<file path="src/rtl/fetch_assembler.sv">
// Byte-serial instruction fetch: reads four ROM bytes over a two-phase
// trigger/ready handshake and presents the little-endian word downstream.
//
// state   | meaning
// --------+---------------------------------------------------------------
// IDLE    | fetch paused (en low or just reset), no request outstanding
// REQ     | one cycle: drive addrOut, toggle triggerOut, load wait counter
// WAIT    | count down; leave once the count expires and ROM reports ready
// CAPTURE | write dataIn into lane byte_idx; next byte or complete the word
// HOLD    | instr_valid high until downstream accepts
module fetch_assembler #(
    parameter logic [31:0] RESET_PC    = 32'h0000_0000,
    parameter int unsigned WAIT_CYCLES = 2
) (
    input  logic        clk,
    input  logic        rst_n,
    input  logic        en,
    input  logic        redirect_valid,
    input  logic [31:0] redirect_pc,
    output logic [31:0] addrOut,
    output logic        triggerOut,
    input  logic [7:0]  dataIn,
    input  logic        readyIn,
    output logic [31:0] instr,
    output logic [31:0] instr_pc,
    output logic        instr_valid,
    input  logic        instr_ready,
    output logic        busy
);

    typedef enum logic [2:0] {
        S_IDLE,
        S_REQ,
        S_WAIT,
        S_CAPTURE,
        S_HOLD
    } state_t;

    localparam logic [31:0] PC_INIT   = RESET_PC & 32'hFFFF_FFFC;
    localparam logic [3:0]  WAIT_LOAD = 4'(WAIT_CYCLES);

    state_t      state_q, state_d;
    logic [31:0] pc_q, pc_d;
    logic [1:0]  idx_q, idx_d;
    logic [31:0] addr_q, addr_d;
    logic        trig_q, trig_d;
    logic [3:0]  cnt_q, cnt_d;
    logic [31:0] instr_q, instr_d;
    logic [31:0] ipc_q, ipc_d;
    logic        valid_q, valid_d;
    logic        rdy_s1_q, rdy_s2_q;

    always_ff @(posedge clk or negedge rst_n) begin
        if (!rst_n) begin
            state_q  <= S_IDLE;
            pc_q     <= PC_INIT;
            idx_q    <= 2'd0;
            addr_q   <= PC_INIT;
            trig_q   <= 1'b0;
            cnt_q    <= 4'd0;
            instr_q  <= 32'd0;
            ipc_q    <= 32'd0;
            valid_q  <= 1'b0;
            rdy_s1_q <= 1'b0;
            rdy_s2_q <= 1'b0;
        end else begin
            state_q  <= state_d;
            pc_q     <= pc_d;
            idx_q    <= idx_d;
            addr_q   <= addr_d;
            trig_q   <= trig_d;
            cnt_q    <= cnt_d;
            instr_q  <= instr_d;
            ipc_q    <= ipc_d;
            valid_q  <= valid_d;
            rdy_s1_q <= readyIn;
            rdy_s2_q <= rdy_s1_q;
        end
    end

    always_comb begin
        state_d = state_q;
        pc_d    = pc_q;
        idx_d   = idx_q;
        addr_d  = addr_q;
        trig_d  = trig_q;
        cnt_d   = cnt_q;
        instr_d = instr_q;
        ipc_d   = ipc_q;
        valid_d = valid_q;

        case (state_q)
            S_IDLE: begin
                if (en) state_d = S_REQ;
            end
            S_REQ: begin
                addr_d  = pc_q + {30'd0, idx_q};
                trig_d  = ~trig_q;
                cnt_d   = WAIT_LOAD;
                state_d = S_WAIT;
            end
            S_WAIT: begin
                // The count expires on the cycle it would reach zero, so WAIT
                // lasts exactly WAIT_CYCLES cycles when the ROM is already ready.
                if (cnt_q != 4'd0) cnt_d = cnt_q - 4'd1;
                if ((cnt_q <= 4'd1) && rdy_s2_q) state_d = S_CAPTURE;
            end
            S_CAPTURE: begin
                case (idx_q)
                    2'd0:    instr_d[7:0]   = dataIn;
                    2'd1:    instr_d[15:8]  = dataIn;
                    2'd2:    instr_d[23:16] = dataIn;
                    default: instr_d[31:24] = dataIn;
                endcase
                if (idx_q == 2'd3) begin
                    idx_d   = 2'd0;
                    ipc_d   = pc_q;
                    pc_d    = pc_q + 32'd4;
                    valid_d = 1'b1;
                    state_d = S_HOLD;
                end else begin
                    idx_d   = idx_q + 2'd1;
                    state_d = en ? S_REQ : S_IDLE;
                end
            end
            S_HOLD: begin
                if (instr_ready) begin
                    valid_d = 1'b0;
                    state_d = en ? S_REQ : S_IDLE;
                end
            end
            default: state_d = S_IDLE;
        endcase

        // Redirect wins over everything except a handshake already taking
        // place this cycle; pc only ever advances in CAPTURE, so it is simply
        // replaced here. A trigger toggle from REQ still goes out.
        if (redirect_valid) begin
            pc_d    = redirect_pc & 32'hFFFF_FFFC;
            idx_d   = 2'd0;
            valid_d = 1'b0;
            instr_d = instr_q;
            ipc_d   = ipc_q;
            state_d = en ? S_REQ : S_IDLE;
        end
    end

    assign addrOut     = addr_q;
    assign triggerOut  = trig_q;
    assign instr       = instr_q;
    assign instr_pc    = ipc_q;
    assign instr_valid = valid_q;
    assign busy        = (state_q != S_IDLE) && (state_q != S_HOLD);

endmodule

</file>
<file path="config.mk">
export PLATFORM = asap7
export DESIGN_NAME = fetch_assembler
export DESIGN_NICKNAME = d
export VERILOG_FILES = /design/src/rtl/fetch_assembler.sv
export SDC_FILE = /design/constraint.sdc
export NUM_CORES = 1
export LEC_CHECK = 0
export ABC_AREA = 1
export BUFFER_PORTS_ARGS = -buffer_cell BUFx2_ASAP7_75t_R
export CAP_MARGIN = 20
export CELL_PAD_IN_SITES_DETAIL_PLACEMENT = 0
export CELL_PAD_IN_SITES_GLOBAL_PLACEMENT = 1
export CORE_MARGIN = 1
export CORE_UTILIZATION = 45
export CORNER = BC
export CTS_BUF_LIST = BUFx4_ASAP7_75t_R BUFx8_ASAP7_75t_R BUFx16f_ASAP7_75t_R
export CTS_CLUSTER_SIZE = 30
export DETAILED_ROUTE_END_ITERATION = 16
export PLACE_DENSITY_LB_ADDON = 0.25
export SYNTH_ARGS = -nofsm -noshare
export SYNTH_HDL_FRONTEND = slang
export SYNTH_SLANG_ARGS = --single-unit
</file>
<file path="constraint.sdc">
# times in ps, capacitances in fF
create_clock -name clk -period 210 [get_ports clk]
set_input_delay 21 -clock clk [delete_from_list [all_inputs] [get_ports clk]]
set_output_delay 21 -clock clk [all_outputs]
set_load 2 [all_outputs]
</file>
==> results summary, run 1 <==
The run finished, with violations left. The checks that failed: setup timing. Traced cell by cell, the critical path runs through INVx1 -> AND3x4 -> NAND2x2 -> BUFx24 -> NOR2x2 -> AO21x1. The analysis attributes to cell leakage a power of around 73 nW. The highest metal layer carrying signal wires in the routed design is M5. The half-perimeter wire length after detailed placement is between 1.5 and 2 mm. Of the cells placed in the final design, the portion with a size suffix greater than 1 is approximately 36%. At the end of the flow the core is filled with cells to between 60 and 70%. CTS placed an instance of BUFx4_ASAP7_75t_R at the clock tree root. The routed wire length on M3 is 1.12 mm. The detail-routed net length per standard cell is around 1.7 um. The minimum clock period came out at ~210 ps. The final-report max-slew violation count is 0. The pin count of the biggest net entering global routing is 74. The number of maximum-capacitance violations came out at 0. The global router's overall resource usage is under 10%.

Clock latency on the worst-skew pair, taken at its later pin, is around 80 ps. The most instantiated flip-flop cell in the synthesis netlist is DFFASRHQNx1_ASAP7_75t_R. The endpoint class of the critical path is a flip-flop. The number of ports placed on the die boundary is roughly 150. The pre-antenna-repair detailed-routing pass consisted of 4 iterations. The final count of hold timing violations is 0. Ranked by total cell area, the synthesized netlist is headed by DFFASRHQNx1_ASAP7_75t_R 48%, NOR2x1_ASAP7_75t_R 11%, AO21x1_ASAP7_75t_R 7.5%, INVx1_ASAP7_75t_R 5.9%, NAND2x1_ASAP7_75t_R 5.7%.

The clock tree buffer depth is 2. Setup violations remaining at the end of the flow were counted as 3. After synthesis, the share of flip-flops with an asynchronous set or reset is 100%. The tightest slew margin relative to the limit came out at 54.2%. The number of clock sinks seen by CTS came out at approximately 140. The library cells used most frequently in the layout, excluding fill and tap cells, are 302 x BUFx2_ASAP7_75t_R, 146 x INVx1_ASAP7_75t_R, 137 x DFFASRHQNx1_ASAP7_75t_R, 137 x TIEHIx1_ASAP7_75t_R, 135 x NOR2x1_ASAP7_75t_R. The library cell used most frequently in the layout, excluding fill and tap cells, is BUFx2_ASAP7_75t_R. The critical path arrival is between 200 and 300 ps. From synthesis to final layout, the design area changed by 39.2%. Among cell families on the critical path, the largest total delay comes from simple AND/OR/NAND/NOR gates. The effective utilization at floorplan is between 40% and 50%. The post-layout worst setup margin came out at -1.50 ps. The number of port buffers came out at between 100 and 150. The delay contributed by the slowest stage of the critical path is roughly 43 ps. The wire length of the first global-routing pass is about 3.9 mm. The finished layout holds 1387 standard cells, fillers aside.

The horizontal die dimension is approximately 17 um. At the pin with the least slew margin, the transition time is 147 ps. The detailed-routing wirelength on M2 came out at approximately 970 um. A synthesized cell averages roughly 0.14 sq um. The wire length on M4 came out at around 230 um. The routed design has 2.42 mm of wire. The total power per unit cell area came out at ~26000 nW/um^2.

The via total after detailed routing came out at 8416. Setup repair after global routing could not meet its margin everywhere. The core area came out at 233 sq um. The worst setup path is launched from a flip-flop. The TritonCTS clock tree is done.

The part of the Yosys area used for sequential elements is between 40% and 50%. The post-route clock period utilization came out at 101%. The final global-route overflow total is 0. For this run, the number of Yosys warnings is 1. The number of DRC markers in iteration 0 is roughly 160.

The critical path is of the reg2reg type. The largest individual stage delay along the critical path comes from the cell DFFASRHQNx1_ASAP7_75t_R. The weighted congestion at the end of routability-driven global placement is about 0.56. Clock-pin slew was measured on the worst setup and hold paths at 12 ps. The endpoint required time on the critical path came out at around 270 ps.

The kind of path behind the tightest hold check is in2async. The maximum operating frequency came out at around 4700 MHz. The count of mapped cells out of synthesis came out at between 700 and 800. The number of placed cells counting well taps is about 1200.

The overall die area came out at 305 sq um. The share of the synthesized area in the top cell type is between 40% and 50%. The number of global-route vias before repair came to roughly 7900. The final antenna diode count is 0. DFFASRHQNx1_ASAP7_75t_R takes more of the synthesized area than any other cell. The remaining design rule violation count came out at 0. In this run the core area contains 56 standard-cell rows. The clock skew after layout came out at about 6.9 ps. The layout has about 1300 filler cells.

The die extent in y is approximately 17 um. The number of synthesized register bits is roughly 140. The unique cell type count in the Yosys netlist came out at 32.

After detailed routing, the number of vias per cell comes to 6.07. In this run the cell area of the synthesized design comes to roughly 110 sq um. The final net count is 1308. The number of buffers and inverters on the critical path is 2.

The H-tree was split into 4 levels. Clock tree synthesis inserted a total of 17 buffers. The count of nets left with antenna violations after detail routing came out at 0. Of all nets on the critical path, the largest fanout is 73. The largest vdd supply drop came out at between 9 and 10 mV.
## logic make-up (layout without fill, tap and decap cells)
kind of cell	after synthesis	in the layout	synth area share, %
compound gates	197	197	18.9
xor+xnor	5	5	0.745
flops	137	137	48.2
buf+inv	199	540	10.1
other cells	2	139	0.0813
simple gates	257	257	21.8
## final cells by class
cell class / instances / area, sq um / share of cell area, %
Clock buffer: 17 / 5.23 / 3.49
Clock inverter: 15 / 3.66 / 2.44
Inverter: 150 / 6.65 / 4.44
Multi-Input combinational cell: 459 / 45.2 / 30.2
Sequential cell: 137 / 51.9 / 34.7
Tap cell: 112 / 3.27 / 2.18
Tie cell: 139 / 6.08 / 4.06
Timing Repair Buffer: 358 / 27.8 / 18.6
## per-stage QoR
step | setup TNS [ps] | power (mW) | setup WS (ps) | area [sq um] | hold slack [ps]
floorplan | 0 | 2.06 | 15.7 | 114 | 4.10
global placement | 0 | 2.43 | 6.85 | 128 | 22.0
detailed placement | 0 | 2.43 | 4.88 | 128 | 22.1
CTS | 0 | 3.88 | 5.22 | 149 | 0.176
global route | -4.04 | 4.00 | -1.39 | 150 | 0.351
finish | -2.11 | 3.87 | -1.50 | 150 | 1.71
## state kept, by name, summed over array words and instances (netlist names)
signal and cells:
addrOut 32, cnt_q 4, idx_q 2, instr 32
instr_pc 30, instr_valid 1, pc_q 30, rdy_s1_q 1
rdy_s2_q 1, state_q 3, triggerOut 1
## power by group
part | switching [mW] | internal (mW)
logic | 0.650 | 0.594
clock network | 0.567 | 0.811
registers | 0.130 | 1.12
## cell usage after synthesis (3+ instances only)
library cell	count
XOR2x2_ASAP7_75t_R	5
AO221x1_ASAP7_75t_R	3
OAI21x1_ASAP7_75t_R	46
AND3x1_ASAP7_75t_R	7
AO21x1_ASAP7_75t_R	92
OA21x2_ASAP7_75t_R	16
AOI21x1_ASAP7_75t_R	22
NAND2x1_ASAP7_75t_R	70
INVx2_ASAP7_75t_R	3
AO21x2_ASAP7_75t_R	6
BUFx3_ASAP7_75t_R	10
AOI22x1_ASAP7_75t_R	3
OAI22x1_ASAP7_75t_R	6
NAND2x2_ASAP7_75t_R	5
OR2x2_ASAP7_75t_R	8
NAND3x1_ASAP7_75t_R	7
BUFx2_ASAP7_75t_R	31
BUFx6f_ASAP7_75t_R	7
INVx1_ASAP7_75t_R	146
OR4x1_ASAP7_75t_R	3
AND2x2_ASAP7_75t_R	13
NOR2x1_ASAP7_75t_R	141
DFFASRHQNx1_ASAP7_75t_R	137
## timing repair
action	4_1_cts	5_1_grt
setup buffers	0	3
pin swaps	0	6
resized for setup	1	7
endpoints found under the hold margin	168	0
setup endpoints to repair	4	28
hold buffers	163	0
## routing by layer
layer / vias up / GRT usage (%)
M6: 0 / 0
M1: 3229 / -
M3: 490 / 19.3
M5: 0 / 3.14
M7: - / 0
M4: 104 / 2.77
M2: 4593 / 23.9
## worst paths after layout
path | from | end | slack (ps) | cells past startpoint
worst max-delay path | state_q[0] | instr_pc[25] | -1 | 6
worst min-delay path | rst_n | addrOut[20] | 2 | 5
worst max register to register | state_q[0] | instr_pc[25] | -1 | 6
worst min register to register | rdy_s1_q | rdy_s2_q | 28 | 1
max in group asynchronous | rst_n | instr[21] | 163 | 5
min in group clk | dataIn[4] | instr[4] | 2 | 6
## tightest hold or removal path, cell delays in order
cell and delay, ps:
BUFx2_ASAP7_75t_R 10, BUFx2_ASAP7_75t_R 11, BUFx2_ASAP7_75t_R 11, BUFx3_ASAP7_75t_R 11, BUFx2_ASAP7_75t_R 45
Power figures use the tool's default switching activity.
==> run 2: changes to the inputs <==
--- a/config.mk
+++ b/config.mk
@@ -16,7 +16,9 @@
 export CTS_BUF_LIST = BUFx4_ASAP7_75t_R BUFx8_ASAP7_75t_R BUFx16f_ASAP7_75t_R
 export CTS_CLUSTER_SIZE = 30
 export DETAILED_ROUTE_END_ITERATION = 16
+export GPL_TIMING_DRIVEN = 0
 export PLACE_DENSITY_LB_ADDON = 0.25
 export SYNTH_ARGS = -nofsm -noshare
 export SYNTH_HDL_FRONTEND = slang
 export SYNTH_SLANG_ARGS = --single-unit
+export TNS_END_PERCENT = 1
==> run 2 against run 1 <==
The run now ends clean. Die area stayed put. Critical path depth grew 3. Largest power group unchanged. Design area fell by 1.0%. Register-to-register slack gained 3 ps. Largest cell class unchanged. Maximum frequency increased by 1.2%. Combinational power about the same. Wire length grew 5.5%. Global-route usage up 0.41 points. Sequential share of layout area up 0.35 points.
==> results summary, run 2 (synthesis results as in run 1) <==
The worst setup slack before clock tree synthesis came out at -4.74 ps. In this run the core area contains 56 standard-cell rows. The area growth from synthesis to layout came out at 37.8%. The cell that appears most often on the critical path is BUFx6f_ASAP7_75t_R.

At the end of the flow the core is filled with cells to 63.8%. The final count of hold timing violations is 0. The flow ran to the end, and the final reports show no timing, DRC or antenna violations. The number of antenna diodes in the final layout is 0.

The path class of the tightest hold or removal check is in2reg. The number of clock sinks seen by CTS is between 100 and 150. The critical path arrival is 271 ps. The core area is 233 sq um. The delay contributed by the slowest stage of the critical path came out at about 46 ps. The number of failing setup endpoints in the final timing report is 0.

In the layout the commonest cells are 323 x BUFx2_ASAP7_75t_R, 146 x INVx1_ASAP7_75t_R, 140 x NOR2x1_ASAP7_75t_R, 137 x DFFASRHQNx1_ASAP7_75t_R, 137 x TIEHIx1_ASAP7_75t_R. The fraction of final layout cells with drive strength greater than 1 is a little over a third. The post-route clock period utilization came out at between 90% and 100%. The via total after detailed routing came out at between 8000 and 9000.

The weighted congestion at the end of routability-driven global placement is just under 0.6. The most frequent standard cell in the layout excluding fill and tap cells is BUFx2_ASAP7_75t_R. The detailed-router iteration count before antenna repair came out at 4. The clock arrives with 6.92 ps of skew.

The worst setup path is launched from a flip-flop. The remaining design rule violation count is 0. The final net count came out at ~1300. TritonCTS built the clock tree. The tightest slew margin relative to the limit came out at a little under half. The first global-routing pass estimated approximately 4.0 mm of wire. The global router's overall resource usage is 10.4%. The overall die area came out at between 300 and 400 sq um. Of all nets on the critical path, the largest fanout is 10. Setup repair after global routing could not meet its margin everywhere. By startpoint and endpoint, the worst setup path is classified as reg2reg. The maximum operating frequency came out at around 4800 MHz. The total power per unit cell area is around 26000 nW/um^2.

The first routing iteration left roughly 110 violations. The number of ports placed on the die boundary is approximately 150. The post-layout worst setup margin came out at between 1 and 1.5 ps. The clock latency of the later-clocked register in the worst-skew pair came out at approximately 80 ps. The clock-pin slew reported for the worst setup and hold paths after clock tree synthesis is approximately 12 ps. Max-cap violations in this run came to 0. The die extent in y came out at 17.5 um. On the critical path, the stage with the largest delay is an instance of DFFASRHQNx1_ASAP7_75t_R.

The half-perimeter wire length after detailed placement is ~1.8 mm. The total wirelength of the detailed-routed design is 2.55 mm. The worst setup path is captured at a flip-flop.

The endpoint required time on the critical path is ~270 ps. In this run, CTS created clock tree buffers numbering 17. The pin count of the biggest net entering global routing is 52. The initial utilization of the core area, before any placement, comes to approximately 46%. The vias per cell came out at slightly above 6. In this run the horizontal extent of the chip is ~17 um.

Dividing the detail-routed wire length by the instance count gives 1.84 um. The final-report max-slew violation count is 0. The largest vdd supply drop came out at between 9 and 10 mV.

For this design the static power due to leakage is about 73 nW. The CTS root buffer is BUFx4_ASAP7_75t_R. The number of port buffers is between 100 and 150. The H-tree depth reported by CTS came out at 4. The critical path goes through INVx1 -> AND3x1 -> BUFx6f -> INVx3 -> OR4x1 -> BUFx6f -> BUFx12f -> NOR2x1 -> AO21x2. The clock tree buffer depth is 2. For this run the aggregate overflow at the end of global routing stands at 0.

At the pin with the least slew margin, the transition time is around 170 ps. The count of nets left with antenna violations after detail routing came out at 0. The number of global-route vias before repair came out at 7884.

The minimum clock period is roughly 210 ps.
==> run 2: cell types whose count changed in the layout (fill, tap and decap cells not counted), sizes merged <==
cell / delta
BUF: +2
INV: +6
CKINVDC: -7
==> run 2: routing by layer <==
metal,GRT usage [%],vias to the layer above,wire [um]
M1,-,3231,-
M2,25.4,4670,1040
M3,20.2,469,1210
M4,2.69,106,215
M5,2.66,2,85
M6,0,0,0
M7,0,-,0
==> run 2: worst max-delay path: cells and delay by family, from the launching register on <==
| family | cells | cell delay, ps |
|---|---|---|
| buf+inv | 5 | 71 |
| flops | 1 | 46 |
| simple gates | 3 | 54 |
| compound gates | 1 | 12 |
==> run 2: final cells by class <==
class	count	area, sq um
Fill cell	1317	84.3
Sequential cell	137	51.9
Multi-Input combinational cell	459	45.0
Timing Repair Buffer	310	23.4
Inverter	150	6.66
Tie cell	139	6.08
Clock buffer	18	5.41
Buffer	49	4.96
Tap cell	112	3.27
Clock inverter	14	1.75
==> run 2: per-stage QoR <==
stage / TNS (ps) / hold slack, ps / instance area (sq um) / power, mW / instances
global route: -39.4 / 0.0616 / 148 / 3.94 / 1388
CTS: -0.872 / 0.367 / 147 / 3.82 / 1377
floorplan: 0 / 4.10 / 114 / 2.06 / 934
global placement: -11.4 / 22.1 / 127 / 2.41 / 1185
finish: 0 / 0.347 / 148 / 3.82 / 1388
detailed placement: -13.0 / 22.2 / 128 / 2.42 / 1187
==> run 2: repair_timing <==
item	in CTS	in global routing
setup buffers	1	11
setup endpoints to repair	19	55
gates resized for setup	7	9
hold buffers	157	0
hold endpoints to repair	155	0
pin swaps	1	3
==> run 2: power by group <==
group / internal, mW / total (mW) / switching, mW
combinational: 0.584 / 1.24 / 0.658
sequential: 1.12 / 1.25 / 0.130
clock: 0.811 / 1.32 / 0.514
==> run 2: final timing paths <==
kind,startpoint,end,slack (ps),cells past startpoint
worst max-delay path,state_q[0],instr[6],1,9
worst min register to register,rdy_s1_q,rdy_s2_q,32,1
worst max register to register,state_q[0],instr[6],1,9
max in group asynchronous,rst_n,instr_pc[2],141,6
worst min-delay path,dataIn[5],instr[5],0.3,6
min in group asynchronous,rst_n,addrOut[22],11,6
==> run 3: changes to the inputs <==
--- a/config.mk
+++ b/config.mk
@@ -11,13 +11,14 @@
 export CELL_PAD_IN_SITES_DETAIL_PLACEMENT = 0
 export CELL_PAD_IN_SITES_GLOBAL_PLACEMENT = 1
 export CORE_MARGIN = 1
-export CORE_UTILIZATION = 45
+export CORE_UTILIZATION = 40
 export CORNER = BC
 export CTS_BUF_LIST = BUFx4_ASAP7_75t_R BUFx8_ASAP7_75t_R BUFx16f_ASAP7_75t_R
 export CTS_CLUSTER_SIZE = 30
 export DETAILED_ROUTE_END_ITERATION = 16
 export GPL_TIMING_DRIVEN = 0
 export PLACE_DENSITY_LB_ADDON = 0.25
+export RECOVER_POWER = 50
 export SYNTH_ARGS = -nofsm -noshare
 export SYNTH_HDL_FRONTEND = slang
 export SYNTH_SLANG_ARGS = --single-unit
==> constraint.sdc (replaced) <==
# times in ps, capacitances in fF
create_clock -name clk -period 257 [get_ports clk]
set_input_delay 25.7 -clock clk [delete_from_list [all_inputs] [get_ports clk]]
set_output_delay 25.7 -clock clk [all_outputs]
set_load 2 [all_outputs]
==> run 3 against run 2 <==
Cell count fell by 0.43%. Design area decreased by 0.39%. Register-to-register slack better by 5 ps. Maximum frequency shrank 17%. Sequential cell count is the same. Die area is 11% higher. Sequential power shrank 18%. Power is 17% lower.
==> results summary, run 3 (synthesis results as in run 1) <==
The number of global-route vias before repair came out at 7800. The path with the worst hold slack has its endpoint at instr[31]. The area of combinational cells with multiple inputs came out at 44.7 sq um. The tree is rooted in a BUFx4_ASAP7_75t_R. 0 antenna diodes ended up in the layout.

The combinational share of power is 31.8%. Dividing the detail-routed via count by the number of cells gives between 6 and 7. The number of fill cells in the layout came out at approximately 1600.

The row count is 60. The first global-routing pass estimated between 4 and 5 mm of wire. The horizontal die dimension is 18.4 um.

The clock skew after layout is ~6.2 ps. Setup violations remaining at the end of the flow were counted as 0. The die extent in y came out at around 18 um. The slowest stage of the critical path belongs to the cell DFFASRHQNx1_ASAP7_75t_R. The final layout contains between 1000 and 1500 nets. The path type of the worst setup path is reg2reg.

The count of nets left with antenna violations after detail routing came out at 0. STA classifies the critical path endpoint as a flip-flop. The TritonCTS clock tree is done.

The net switching power came out at about 1.1 mW. Clock-pin slew was measured on the worst setup and hold paths at 17 ps. The total clock buffers created by CTS is 17.

Traced cell by cell, the critical path runs through NOR2x2 -> NAND2x1 -> NOR2x1 -> NAND2x1 -> OA21x2 -> NOR2x1 -> BUFx2 -> OAI21x1 -> BUFx2. The pin count of the biggest net entering global routing came out at between 60 and 70. The global router's overall resource usage is 9.26%. The total wirelength of the detailed-routed design came out at 2.57 mm.

The half-perimeter wire length after detailed placement came out at ~1.9 mm. Setup repair after global routing left no endpoint under its margin. After routing, the total negative slack on setup checks comes to 0 ps. The area growth from synthesis to layout is 37.3%. CTS built an H-tree with a depth of 4. For this run, global-route usage on M2 was measured as roughly a quarter. Setup slack on the worst reg-to-reg path comes out at between 5 and 6 ps. The internal power component came out at 2.05 mW. Grouping stages by cell kind, the critical path spends the most delay in simple AND/OR/NAND/NOR gates. The final-report max-slew violation count is 0. Leaving out fill and tap cells, the most frequent cell in the layout is BUFx2_ASAP7_75t_R. The tightest slew margin relative to the limit is 27.5%. The depth of the worst hold-timing path came out at 6. The startpoint of the lowest-slack hold path is dataIn[7]. The endpoint required time on the critical path came out at 318 ps. The critical path arrival is 312 ps. The fraction of M3 tracks used by global routing came out at 17.5%. The clock tree buffer depth came out at 2. The largest single stage delay on the critical path is ~60 ps. In this run the worst path has a maximum fanout of 5. The core area is about 270 sq um. The post-route total power is about 3.1 mW. The worst setup path is launched from a flip-flop. The final cell count without fillers is roughly 1400. After layout, the worst path uses a little over nine tenths of the clock period. The floorplan step defined a die boundary enclosing 339 sq um. The buffer count from post-CTS setup fixing is 0. The min-delay analysis places its worst path in the category in2reg. The part of the total power dissipated in the clock network came out at between 30 and 40%. The minimum hold slack is about 2.6 ps. The static leakage came out at 70.4 nW. The slew at the pin closest to its max-slew limit is approximately 230 ps. The minimum clock period is about 250 ps. After global routing the overflow that remains totals 0. Dividing total power by cell area gives a power density of ~21000 nW/um^2. The number of port buffers is approximately 140.

At the end of routability-driven placement, the weighted congestion stood at about 0.56. The detail-routed net length per standard cell is approximately 1.9 um. The run finished with clean final reports. For the worst flop-to-flop path, the logic depth is 9.

The routed layout has around 8300 vias. Sequential cells account for 32.4% of the total power. The layer flagged by global routing as most heavily used is M2. The final count of hold timing violations came out at 0. After detailed routing, the number of remaining DRC violations is 0. The top cell types in the final layout, fill and taps aside, are 327 x BUFx2_ASAP7_75t_R, 147 x INVx1_ASAP7_75t_R, 141 x NOR2x1_ASAP7_75t_R, 137 x DFFASRHQNx1_ASAP7_75t_R, 137 x TIEHIx1_ASAP7_75t_R. The number of maximum-capacitance violations came out at 0.

The fraction of final layout cells with drive strength greater than 1 came out at 34.5%. The later pin in the worst-skew pair is clocked with a latency of 79 ps. The sequential cell area came out at between 50 and 60 sq um. The maximum operating frequency is approximately 4000 MHz. The switching share of total power came out at between 30% and 40%. The detailed-router iteration count before antenna repair is 4. The largest vdd supply drop came out at 9.91 mV. The tree built by TritonCTS fans out to 137 sinks. The effective utilization at floorplan is 40.6%.

approximately 150 I/O pins were placed. The number of buffers and inverters on the critical path came out at 2. The number of DRC markers in iteration 0 is approximately 160.

The reg-to-reg startpoint is pc_q[2]. The reg-to-reg endpoint is pc_q[13]. The number of placed cells counting well taps came out at around 1200. The M4 layer usage reported by global route is 2.55%.
==> run 3: cell count changes in the layout (fill, tap and decap cells not counted), moves of 4 or more <==
| cell | before | now |
|---|---|---|
| BUFx12f_ASAP7_75t_R | 4 | 0 |
| BUFx2_ASAP7_75t_R | 323 | 327 |
| BUFx3_ASAP7_75t_R | 21 | 10 |
| CKINVDCx6p67_ASAP7_75t_R | 0 | 6 |
| INVx3_ASAP7_75t_R | 4 | 0 |
| INVx5_ASAP7_75t_R | 7 | 2 |
==> run 3: worst max path at each step <==
stage                           end  startpoint  slack, ps  cells past startpoint
final                      pc_q[13]     pc_q[2]          6                      9
after global routing       pc_q[13]     pc_q[2]          3                      9
after CTS                  pc_q[13]     pc_q[2]         10                      9
after detailed placement   pc_q[12]     pc_q[2]         40                      7
after global placement     pc_q[12]     pc_q[2]         40                      7
after floorplan           instr[22]  state_q[0]         63                      9
==> run 3: cell type report <==
| type | instances | area share, % |
|---|---|---|
| multi-input cells | 459 | 30.3 |
| inverters | 150 | 4.49 |
| well taps | 120 | 2.37 |
| plain buffers | 49 | 2.88 |
| repair buffers | 296 | 14.6 |
| clock inverters | 15 | 2.60 |
| flip-flops and latches | 137 | 35.1 |
| clock buffers | 17 | 3.54 |
| tie cells | 139 | 4.11 |
==> run 3: power groups by stage <==
stage	Clock (mW)	Sequential, mW	Combinational, mW
finish	1.13	1.02	1.00
global route	1.16	1.03	1.05
CTS	1.13	1.02	1.01
detailed placement	0	1.04	0.944
global placement	0	1.04	0.936
floorplan	0	1.02	0.658
==> run 3: repair_timing <==
item | in CTS | in global routing
gates resized for setup | 0 | 0
hold buffers | 155 | 0
endpoints found under the hold margin | 142 | 0
==> run 3: worst reg2reg max path: cells and delay by family (launching register included) <==
family / cells / stage delay [ps]
and+or+nand+nor: 5 / 113
DFF: 1 / 60
AOI/OAI and AO/OA: 2 / 31
buffers and inverters: 2 / 29
==> run 3: stage by stage <==
stage | setup slack [ps] | area (sq um) | util [%]
after CTS | 10.0 | 148 | 56.0
after global routing | 2.57 | 148 | 55.8
after detailed placement | 40.0 | 128 | 48.3
after floorplan | 62.7 | 114 | -
after global placement | 40.4 | 127 | 48.0
final | 5.91 | 148 | 55.8
==> run 3: metal layers <==
metal | wire, um | vias up | part of all wire, %
M4 | 190 | 96 | 7.4
M5 | 86 | 0 | 3.4
M7 | 0 | - | 0
M6 | 0 | 0 | 0
M3 | 1180 | 450 | 46
M1 | - | 3203 | -
M2 | 1110 | 4582 | 43
